==> src/rtl/l2_arbiter.sv <==
// Round-robin arbiter sharing one L2 port between the L1 I-cache and D-cache.
// One request is latched per transfer; the L2 response is routed only to its owner.
module l2_arbiter #(
  parameter int ADDR_W = 16,
  parameter int LINE_W = 128
) (
  input  logic              clk,
  input  logic              rst,
  input  logic              i_read,
  input  logic [ADDR_W-1:0] i_address,
  output logic [LINE_W-1:0] i_rdata,
  output logic              i_resp,
  input  logic              d_read,
  input  logic              d_write,
  input  logic [ADDR_W-1:0] d_address,
  input  logic [LINE_W-1:0] d_wdata,
  output logic [LINE_W-1:0] d_rdata,
  output logic              d_resp,
  output logic              l2_read,
  output logic              l2_write,
  output logic [ADDR_W-1:0] l2_address,
  output logic [LINE_W-1:0] l2_wdata,
  input  logic [LINE_W-1:0] l2_rdata,
  input  logic              l2_resp
);

  typedef enum logic [1:0] {IDLE, SERVE_I, SERVE_D} state_e;

  state_e            state_q, state_d;
  logic              last_grant_q, last_grant_d;  // 0 = I, 1 = D
  logic              op_write_q, op_write_d;
  logic [ADDR_W-1:0] addr_q, addr_d;
  logic [LINE_W-1:0] wdata_q, wdata_d;

  logic i_valid, d_valid, pick_d;

  // Both d_read and d_write high is malformed and treated as no request.
  assign i_valid = i_read;
  assign d_valid = d_read ^ d_write;
  assign pick_d  = d_valid && (!i_valid || !last_grant_q);

  // NOTE: every variable gets a default before the case so no latch is inferred.
  always_comb begin
    state_d      = state_q;
    last_grant_d = last_grant_q;
    op_write_d   = op_write_q;
    addr_d       = addr_q;
    wdata_d      = wdata_q;
    unique case (state_q)
      IDLE: begin
        if (i_valid || d_valid) begin
          last_grant_d = pick_d;
          state_d      = pick_d ? SERVE_D : SERVE_I;
          op_write_d   = pick_d && d_write;
          addr_d       = pick_d ? d_address : i_address;
          wdata_d      = (pick_d && d_write) ? d_wdata : '0;
        end
      end
      SERVE_I, SERVE_D: begin
        if (l2_resp) state_d = IDLE;
      end
      default: state_d = IDLE;
    endcase
  end

  // NOTE: sequential state uses non-blocking assignments so all flops update together.
  always_ff @(posedge clk or posedge rst) begin
    if (rst) begin
      state_q      <= IDLE;
      last_grant_q <= 1'b1;
      op_write_q   <= 1'b0;
      addr_q       <= '0;
      wdata_q      <= '0;
    end else begin
      state_q      <= state_d;
      last_grant_q <= last_grant_d;
      op_write_q   <= op_write_d;
      addr_q       <= addr_d;
      wdata_q      <= wdata_d;
    end
  end

  logic serving;
  assign serving = (state_q != IDLE);

  // L2 side is driven purely from latched state, never from requester inputs.
  assign l2_read    = serving && !op_write_q;
  assign l2_write   = serving && op_write_q;
  assign l2_address = serving ? addr_q : '0;
  assign l2_wdata   = (serving && op_write_q) ? wdata_q : '0;

  assign i_resp  = (state_q == SERVE_I) && l2_resp;
  assign d_resp  = (state_q == SERVE_D) && l2_resp;
  assign i_rdata = l2_rdata;
  assign d_rdata = l2_rdata;

endmodule

==> config.mk <==
export PLATFORM = asap7
export DESIGN_NAME = l2_arbiter
export DESIGN_NICKNAME = d
export VERILOG_FILES = /design/src/rtl/l2_arbiter.sv
export SDC_FILE = /design/constraint.sdc
export NUM_CORES = 1
export LEC_CHECK = 0
export BUFFER_PORTS_ARGS = -buffer_cell BUFx4_ASAP7_75t_R
export CORE_AREA = 1 1 22.9 23.1
export CORNER = TC
export DETAILED_ROUTE_END_ITERATION = 8
export DIE_AREA = 0 0 23.9 24.1
export SYNTH_ARGS = -nofsm -noshare
export SYNTH_HDL_FRONTEND = slang
export SYNTH_SLANG_ARGS = --single-unit
export TNS_END_PERCENT = 10
==> constraint.sdc <==
# times in ps, capacitances in fF
create_clock -name clk -period 870 [get_ports clk]
set_input_delay 87 -clock clk [delete_from_list [all_inputs] [get_ports clk]]
set_output_delay 87 -clock clk [all_outputs]
set_load 1 [all_outputs]
==> impl_metrics.json, run 1 <==
{
  "die_y_um": 24.1,
  "synthTopCellsByCount": "BUFx2 (293), DFFASRHQNx1 (148), NOR2x1 (145)",
  "cts_setup_buffers": 0,
  "syn_area_um2": 125,
  "final-seq-area_um2": 56.1,
  "cts_max_path_buffers": 2,
  "crit_chain": "AO21x2, BUFx10, BUFx24, NOR2x1, BUFx4",
  "clk_pin_slew_ps": 14,
  "drive_gt1_share_pct": 42.8,
  "required_ps": 783,
  "seq_area_frac_synth_pct": 45.0,
  "path_buf_inv": 3,
  "die-width_um": 23.9,
  "critPathSlowestCell": "DFFASRHQNx1",
  "finalWirelength_um": 3230,
  "worstSetupPathType": "reg -> out",
  "clock_sinks": 148,
  "multi_input_area_um2": 40.0,
  "ctsHoldBuffers": 0,
  "cts_buffers": 17,
  "critPathLaunchType": "flip-flop",
  "dr_wl_m3_um": 1170,
  "grt_usage_pct": 6.64,
  "vias": 8425,
  "ys_ff_latch": 148,
  "fp.dieArea_um2": 576,
  "area_delta_synth_final_pct": 23.5,
  "drt-initial-drc-count": 164,
  "grt_pass1_vias": 7857,
  "ys_warn_count": 1,
  "leakage_nw": 122,
  "cts_tree": "built",
  "peakVddDrop_uv": 3150,
  "rrSetupSlack_ps": 461,
  "fin_area_um2": 154,
  "antenna_cells": 0,
  "route.detailed.drc": 0,
  "dpl_cell_area_um2": 146,
  "ys_async_sr_fraction_pct": 100,
  "synth.avg_cell_area_um2": 0.132,
  "hold_path.class": "in -> async",
  "ant_nets": 0,
  "cap_violations": 0,
  "top_layer": "M6",
  "setup_tns_ps": 0,
  "fin_crit_ps": 487,
  "p_per_area_nw_per_um2": 6170,
  "slew_headroom_pct": 16.1,
  "nets": 1420,
  "dp_hpwl_um": 2340,
  "grt_max_degree": 163,
  "crit_path_max_fanout": 67,
  "start_util_pct": 26.1,
  "wl_per_cell_um": 2.48,
  "rsz0062_at_grt": "no",
  "hold_viol_final": 0,
  "placeableCoreArea_um2": 478,
  "port_buffers": 313,
  "cts-root-buf": "BUFx8",
  "fp-row-count": 81,
  "drt-vias-per-instance": 6.48,
  "synthMostInstantiatedCell": "BUFx2",
  "tightestPinTransition_ps": 269,
  "report.final.slew_viol_count": 0,
  "period_share_pct": 56.0,
  "grt_pass1_wl_um": 4700,
  "critPathMaxStageDelay_ps": 72,
  "crit_family": "buffers and inverters",
  "max_freq_mhz": 2050,
  "num_io_pins": 698,
  "route.m4.wl_um": 503,
  "htreeDepth": 4,
  "yosys.area.top_type": "DFFASRHQNx1",
  "ys.flop_type": "DFFASRHQNx1",
  "ys_top_cells_by_area": "DFFASRHQNx1 (45%), BUFx2 (17%), NOR2x1 (10%), AO22x2 (9.4%), AO22x1 (5.1%)",
  "cts_resized": 0,
  "status": "finished, final reports clean",
  "synth_top_area_share_pct": 45.0,
  "clock_latency_ps": 81,
  "wl_m2_um": 1060,
  "place.gp.congestion": 0.524,
  "cp_data_arrival_time_ps": 400,
  "syn_inst": 944,
  "grt-ovfl-total": 0,
  "synth_cell_type_count": 19,
  "drtPass1Iterations": 4,
  "setup_violations": 0,
  "clock_skew_ps": 6.47,
  "worstSetupEndpointType": "output pin",
  "fill_cells": 2150
}
[worst register-to-register path, delay by kind of cell (launching register included)]
| family | cells | stage delay [ps] |
|---|---|---|
| flip-flops | 1 | 69 |
| AO/OA/AOI/OAI | 1 | 98 |
| AND/OR/NAND/NOR | 2 | 152 |
| buffers and inverters | 1 | 68 |
[report_power, final]
part | switching (W) | internal [W] | total [W]
Combinational | 0.000174 | 0.000182 | 0.000356
Sequential | 0.0000617 | 0.000284 | 0.000346
Clock | 0.0000955 | 0.000152 | 0.000247
Total | 0.000331 | 0.000618 | 0.000950
[cell families after synthesis]
| family | synth area share [%] |
|---|---|
| flip-flops | 45.0 |
| AO/OA/AOI/OAI | 18.0 |
| other | 0.0351 |
| buffers and inverters | 22.9 |
| AND/OR/NAND/NOR | 14.0 |
| XOR/XNOR | 0.129 |
[sequential cells by signal, indices dropped and copies added, names as in the netlist]
name          flops
addr_q           16
last_grant_q      1
op_write_q        1
state_q           2
wdata_q         128
[routing by layer]
layer	GRT usage, %	vias up
M7	0	-
M6	2.82	0
M5	4.10	198
M4	5.16	440
M3	9.83	549
M2	13.0	4317
M1	-	2921
[path summary, 6_finish.rpt]
| path | start | endpoint | cells after the start |
|---|---|---|---|
| worst min-delay path | rst | wdata_q[107]$_DFFE_PP0P_ | 2 |
| worst min register to register | wdata_q[27]$_DFFE_PP0P_ | wdata_q[27]$_DFFE_PP0P_ | 2 |
| min in group clk | d_wdata[67] | wdata_q[67]$_DFFE_PP0P_ | 2 |
| worst max register to register | state_q[0]$_DFFE_PP0P_ | wdata_q[89]$_DFFE_PP0P_ | 4 |
| worst max-delay path | state_q[1]$_DFFE_PP0P_ | l2_wdata[32] | 5 |
| max in group asynchronous | rst | wdata_q[0]$_DFFE_PP0P_ | 4 |
[per-stage QoR]
step | hold slack [ps] | std cells | util, % | total power, W | setup slack, ps
after global routing | 24.7 | 1301 | 32.2 | 0.000989 | 380
after floorplan | 73.1 | 1091 | - | 0.000629 | 220
final | 27.7 | 1301 | 32.2 | 0.000950 | 383
after CTS | 24.9 | 1299 | 32.0 | 0.000953 | 404
after detailed placement | 74.4 | 1267 | 30.5 | 0.000703 | 480
after global placement | 75.1 | 1267 | 30.5 | 0.000699 | 486
[final cells by class]
| class | count | area share, % |
|---|---|---|
| flip-flops and latches | 148 | 36.4 |
| multi-input cells | 353 | 26.0 |
| repair buffers | 321 | 21.9 |
| tie cells | 148 | 4.21 |
| clock buffers | 23 | 3.97 |
| inverters | 137 | 3.92 |
| well taps | 162 | 3.07 |
| clock inverters | 9 | 0.549 |
[cells in the final DEF, fill, tap and decap left out]
master / netlist / routed
INVx5: 0 / 2
AND4x1: 1 / 1
BUFx16f: 0 / 16
INVx4: 0 / 4
DFFASRHQNx1: 148 / 148
BUFx24: 0 / 2
NOR2x1: 145 / 145
BUFx4: 0 / 313
INVx1: 137 / 136
AO21x2: 0 / 1
OA31x2: 16 / 16
NAND2x1: 17 / 17
AND3x1: 2 / 2
BUFx6f: 2 / 1
OAI21x1: 2 / 2
BUFx2: 293 / 3
OA21x2: 2 / 2
BUFx3: 10 / 3
XOR2x2: 1 / 1
AO32x1: 2 / 2
BUFx8: 0 / 2
AO22x1: 48 / 48
AND2x2: 34 / 34
TIEHIx1: 1 / 148
INVx6: 0 / 2
INVx3: 0 / 2
BUFx10: 0 / 4
AO22x2: 80 / 80
AO21x1: 3 / 2
Power figures use the tool's default switching activity.
==> run 2, diff against run 1 <==
- ABC_AREA: not set -> 1
- CORE_AREA: 1 1 22.9 23.1 -> 1 1 22.8 23
- DIE_AREA: 0 0 23.9 24.1 -> 0 0 23.8 24
- clock period: 870 -> 410 ps (I/O delays scaled with it)
==> impl_metrics.json, run 2 <==
{
  "hold_slack_ps": 4.25,
  "route.m4.wl_um": 465,
  "grt_pass1_wl_um": 5680,
  "cp_num_cells": 5,
  "grt-ovfl-total": 0,
  "ys_warn_count": 1,
  "critPathMaxStageDelay_ps": 67,
  "swShare_pct": 41.2,
  "synth_xor_area_share_pct": 0.216,
  "clkPwrFrac_pct": 24.9,
  "synth_compound_area_share_pct": 13.0,
  "wl_per_cell_um": 2.01,
  "crit_family": "simple AND/OR/NAND/NOR gates",
  "seq_power_share_pct": 27.4,
  "startpoint": "state_q[0]$_DFFE_PP0P_",
  "failed_checks": "negative setup slack",
  "path_buf_inv": 2,
  "drtPass1Iterations": 4,
  "r2r_start": "state_q[0]$_DFFE_PP0P_",
  "max_freq_mhz": 2330,
  "rr_endpoint": "wdata_q[64]$_DFFE_PP0P_",
  "fp-row-count": 81,
  "rsz0062_at_grt": "yes",
  "ys_top_cells_by_area": "DFFASRHQNx1 (38%), NAND2x1 (17%), BUFx2 (15%), OAI21x1 (13%), AND2x2 (8.4%)",
  "largest_register_ffs": 128,
  "route.detailed.drc": 0,
  "leakage_nw": 174,
  "finalWirelength_um": 3770,
  "hold_path.class": "in -> reg",
  "peakVddDrop_uv": 4970,
  "synthAdderAreaFrac_pct": 0,
  "fin_crit_ps": 429,
  "crit_path_max_fanout": 70,
  "period_share_pct": 105,
  "status": "finished with violations",
  "reg_top3": "wdata_q: 128 flops, addr_q: 16 flops, state_q: 2 flops",
  "final_cell_mix": "BUFx4 (313), NAND2x1 (291), BUFx2 (222)",
  "placeableCoreArea_um2": 476,
  "synthMostInstantiatedCell": "BUFx2",
  "crit_chain": "AND2x2, NOR2x1, BUFx8, AND2x2, BUFx4",
  "synth_comb_area_leader": "simple AND/OR/NAND/NOR gates",
  "antenna_cells": 0,
  "intPower_w": 0.00126,
  "fill_cells": 2349,
  "cts-root-buf": "BUFx8",
  "start_util_pct": 31.2,
  "cap_violations": 0,
  "worstSetupEndpointType": "output pin",
  "rr_worst_depth": 6,
  "die-width_um": 23.8,
  "hold_viol_final": 0,
  "cts_setup_buffers": 0,
  "place.gp.congestion": 0.527,
  "cts_buffers": 17,
  "ant_nets": 0,
  "required_ps": 369,
  "die_y_um": 24,
  "fin_ws_ps": -18.5,
  "port_buffers": 313,
  "report.final.slew_viol_count": 0,
  "cts_tree": "built",
  "setup_violations": 37,
  "switchingPower_w": 0.000881,
  "nets": 1990,
  "place_ws_ps": 107,
  "area_delta_synth_final_pct": 31.3,
  "ys_ff_latch": 148,
  "ys.flop_type": "DFFASRHQNx1",
  "htreeDepth": 4,
  "grt_max_degree": 71,
  "grt_pass1_vias": 10600,
  "comb_power_share_pct": 47.6,
  "critPathLaunchType": "flip-flop",
  "synth_cell_type_count": 20,
  "clk_pin_slew_ps": 14,
  "dp_hpwl_um": 2720,
  "cts_max_path_buffers": 2,
  "cp_data_arrival_time_ps": 388,
  "drt-initial-drc-count": 216,
  "synthTopCellsByCount": "BUFx2 (300), NAND2x1 (291), INVx1 (183)",
  "rrSetupSlack_ps": 99,
  "clock_latency_ps": 91,
  "final_common_cell": "BUFx4",
  "syn_area_um2": 148,
  "syn_inst": 1282,
  "crit_path_end": "l2_wdata[54]",
  "seq_area_frac_synth_pct": 37.8,
  "vias": 11000,
  "dr_wl_m3_um": 1460,
  "wl_m2_um": 1350,
  "tightestPinTransition_ps": 203,
  "clock_sinks": 148,
  "worstSetupPathType": "reg -> out",
  "ys_async_sr_fraction_pct": 100,
  "drive_gt1_share_pct": 44.0,
  "yosys.area.top_type": "DFFASRHQNx1",
  "hp-start": "d_wdata[93]",
  "synth.avg_cell_area_um2": 0.116,
  "clock_skew_ps": 19.3,
  "largest-register": "wdata_q",
  "grt_usage_pct": 7.89,
  "num_io_pins": 698,
  "slew_headroom_pct": 36.5,
  "drt-vias-per-instance": 5.86,
  "crit_top_cell": "AND2x2",
  "critPathSlowestCell": "DFFASRHQNx1",
  "synthSimpleGateAreaFrac_pct": 27.4,
  "synth_top_area_share_pct": 37.8,
  "p_per_area_nw_per_um2": 11000,
  "fp.dieArea_um2": 571
}
[run 2: cell count changes in the layout (fill, tap and decap cells not counted), sizes merged, moves of 3 or more]
cell	delta
AO21	-3
AND2	+111
NOR2	-124
BUF	+246
NAND2	+275
AO22	-128
OA31	-16
OAI21	+162
INV	+48
[run 2: per-stage QoR]
step                      setup TNS (ps)  std cells  util, %  cell area, um2  total power (W)
final                               -403       1871     41.0             195          0.00214
after global routing               -1287       1871     41.0             195          0.00224
after CTS                              0       1825     40.2             191          0.00215
after detailed placement               0       1617     36.0             171          0.00155
after global placement                 0       1617     36.0             171          0.00155
after floorplan                        0       1429        -             155          0.00139
[run 2: repair_timing]
action	4_1_cts	5_1_grt
endpoints found under the hold margin	166	47
resized for setup	0	8
hold buffers	176	46
setup endpoints to repair	0	87
[run 2: area by class of cell]
type	instances	area, um2	area share (%)
clock inverters	10	0.846	0.434
well taps	162	4.72	2.42
multi-input cells	629	60.7	31.1
repair buffers	568	51.7	26.5
clock buffers	22	6.24	3.20
tie cells	148	6.47	3.32
flip-flops and latches	148	56.1	28.8
inverters	184	8.14	4.17
[run 2: worst min path at each step]
stage                                to  cells after the start  slack (ps)
4_1_cts        wdata_q[102]$_DFFE_PP0P_                      4         0.1
5_1_grt         wdata_q[93]$_DFFE_PP0P_                      4         0.2
3_5_place_dp   last_grant_q$_DFFE_PP1P_                      1          64
2_1_floorplan    wdata_q[0]$_DFFE_PP0P_                      2          50
3_3_place_gp   last_grant_q$_DFFE_PP1P_                      1          63
6_report        wdata_q[93]$_DFFE_PP0P_                      4           4
[run 2: power by group through the flow]
stage	Clock [W]	Sequential [W]	Combinational (W)
after floorplan	0	0.000589	0.000800
after global placement	0	0.000594	0.000953
after detailed placement	0	0.000594	0.000957
after CTS	0.000544	0.000588	0.00102
after global routing	0.000561	0.000594	0.00108
final	0.000533	0.000587	0.00102
[run 2: tightest hold or removal path, stage by stage]
cell and delay, ps:
BUFx2 15, BUFx4 24, NAND2x1 13, OAI21x1 10
[run 2: per-layer routing]
layer / up-vias / global-route usage [%] / share of wire, %
M1: 4201 / - / -
M2: 5541 / 16.7 / 36
M3: 561 / 12.3 / 39
M4: 452 / 4.60 / 12
M5: 200 / 4.38 / 9.0
M6: 2 / 2.99 / 3.9
M7: - / 0 / 0
[run 2: cells by family (layout without fill, tap and decap cells)]
group                  after synthesis  count (layout)
AO/OA/AOI/OAI                      165             165
AND/OR/NAND/NOR                    462             462
flip-flops                         148             148
other                                1             148
XOR/XNOR                             2               2
buffers and inverters              504             784
==> run 3, diff against run 2 <==
- ABC_AREA: 1 -> 0
- CORE_AREA: 1 1 22.8 23 -> 1 1 23.1 23.3
- DIE_AREA: 0 0 23.8 24 -> 0 0 24.1 24.3
==> impl_metrics.json, run 3 (synthesis results as in run 1) <==
{
  "num_io_pins": 698,
  "wl_m2_um": 1230,
  "grt-ovfl-total": 0,
  "multi_input_area_um2": 40.0,
  "max_freq_mhz": 2450,
  "hold_viol_final": 0,
  "cts_max_path_buffers": 2,
  "slew_headroom_pct": 14.1,
  "grt_pass1_vias": 9148,
  "leakage_nw": 141,
  "fp.dieArea_um2": 586,
  "period_share_pct": 99.7,
  "status": "finished, final reports clean",
  "drt-vias-per-instance": 6.10,
  "finalWirelength_um": 3510,
  "worstSetupPathType": "reg -> out",
  "clk_pin_slew_ps": 14,
  "cts_buffers": 17,
  "route.detailed.drc": 0,
  "drtPass1Iterations": 3,
  "largest_register_ffs": 128,
  "dr_wl_m3_um": 1330,
  "grt_pass1_wl_um": 5180,
  "reg_top3": "wdata_q: 128 flops, addr_q: 16 flops, state_q: 2 flops",
  "place.gp.congestion": 0.541,
  "rsz0062_at_grt": "yes",
  "setup_tns_ps": 0,
  "die_y_um": 24.3,
  "final_common_cell": "BUFx4",
  "cts_tree": "built",
  "route.m4.wl_um": 478,
  "antenna_cells": 0,
  "vias": 9693,
  "crit_path_max_fanout": 44,
  "die-width_um": 24.1,
  "htreeDepth": 4,
  "drive_gt1_share_pct": 54.3,
  "p_per_area_nw_per_um2": 12100,
  "peakVddDrop_uv": 6260,
  "cts-root-buf": "BUFx8",
  "critPathLaunchType": "flip-flop",
  "cts_setup_buffers": 0,
  "placeableCoreArea_um2": 488,
  "report.final.slew_viol_count": 0,
  "fin_crit_ps": 409,
  "largest-register": "wdata_q",
  "utilization_pct": 35.8,
  "cp_data_arrival_time_ps": 368,
  "grt_usage_pct": 7.09,
  "setup_violations": 0,
  "wl_per_cell_um": 2.20,
  "final_cell_mix": "BUFx4 (313), BUFx2 (280), DFFASRHQNx1 (148), TIEHIx1 (148), NOR2x1 (145)",
  "grt_max_degree": 85,
  "start_util_pct": 25.6,
  "fill_cells": 2206,
  "clock_latency_ps": 96,
  "cap_violations": 0,
  "tightestPinTransition_ps": 275,
  "final-seq-area_um2": 56.1,
  "clock_skew_ps": 24.2,
  "required_ps": 369,
  "ant_nets": 0,
  "area_delta_synth_final_pct": 40.0,
  "cts_resized": 0,
  "fp-row-count": 82,
  "hold_path.class": "in -> async",
  "nets": 1707,
  "drt-initial-drc-count": 163,
  "clock_sinks": 148,
  "dp_hpwl_um": 2510,
  "worstSetupEndpointType": "output pin",
  "port_buffers": 313
}
-- run 3: worst max-delay path, stage by stage (launching register included) --
cell	delay, ps
DFFASRHQNx1	69
AO21x2	42
BUFx6f	34
NOR2x1	32
BUFx4	36
-- run 3: final cells by class --
class | instances | share of cell area [%]
timing repair buffer | 608 | 31.1
inverter | 137 | 3.46
tie | 148 | 3.71
clock buffer | 22 | 3.46
clock inverter | 10 | 0.501
tap | 164 | 2.74
sequential | 148 | 32.1
multi-input combinational | 353 | 22.9
-- run 3: worst paths after layout --
path | start | end | slack, ps | cells after the start
setup / recovery | state_q[0]$_DFFE_PP0P_ | l2_wdata[87] | 1 | 4
hold / removal | rst | wdata_q[80]$_DFFE_PP0P_ | 2 | 3
setup reg to reg | state_q[1]$_DFFE_PP0P_ | wdata_q[92]$_DFFE_PP0P_ | 67 | 4
hold reg to reg | state_q[1]$_DFFE_PP0P_ | state_q[0]$_DFFE_PP0P_ | 74 | 1
max in group asynchronous | rst | wdata_q[14]$_DFFE_PP0P_ | 298 | 4
min in group clk | d_wdata[53] | wdata_q[53]$_DFFE_PP0P_ | 4 | 3
-- run 3: repair_timing --
| action | in CTS | in global routing |
|---|---|---|
| setup endpoints to repair | 0 | 16 |
| hold buffers | 217 | 61 |
| endpoints found under the hold margin | 164 | 37 |
-- run 3: per-stage QoR --
stage	hold slack, ps	setup WS [ps]	total power [W]	instance area, um2	cells
after floorplan	47.4	86.5	0.00133	131	1091
after global placement	71.7	126	0.00151	147	1280
after detailed placement	71.9	121	0.00151	147	1280
after CTS	0.00915	24.7	0.00208	170	1529
after global routing	0.0961	-6.20	0.00219	175	1590
final	2.37	1.32	0.00211	175	1590
-- run 3: power by group --
part / leakage (nW) / switching [W] / internal [W] / total (W)
Sequential: 23.0 / 0.000137 / 0.000603 / 0.000740
Clock: 10.4 / 0.000200 / 0.000322 / 0.000522
Combinational: 108 / 0.000398 / 0.000445 / 0.000843
Total: 141 / 0.000735 / 0.00137 / 0.00211
-- run 3: layer usage --
layer | track usage [%] | share of wire (%)
M7 | 0 | 0
M6 | 2.66 | 3.6
M5 | 3.72 | 9.6
M4 | 5.01 | 14
M3 | 11.1 | 38
M2 | 14.3 | 35
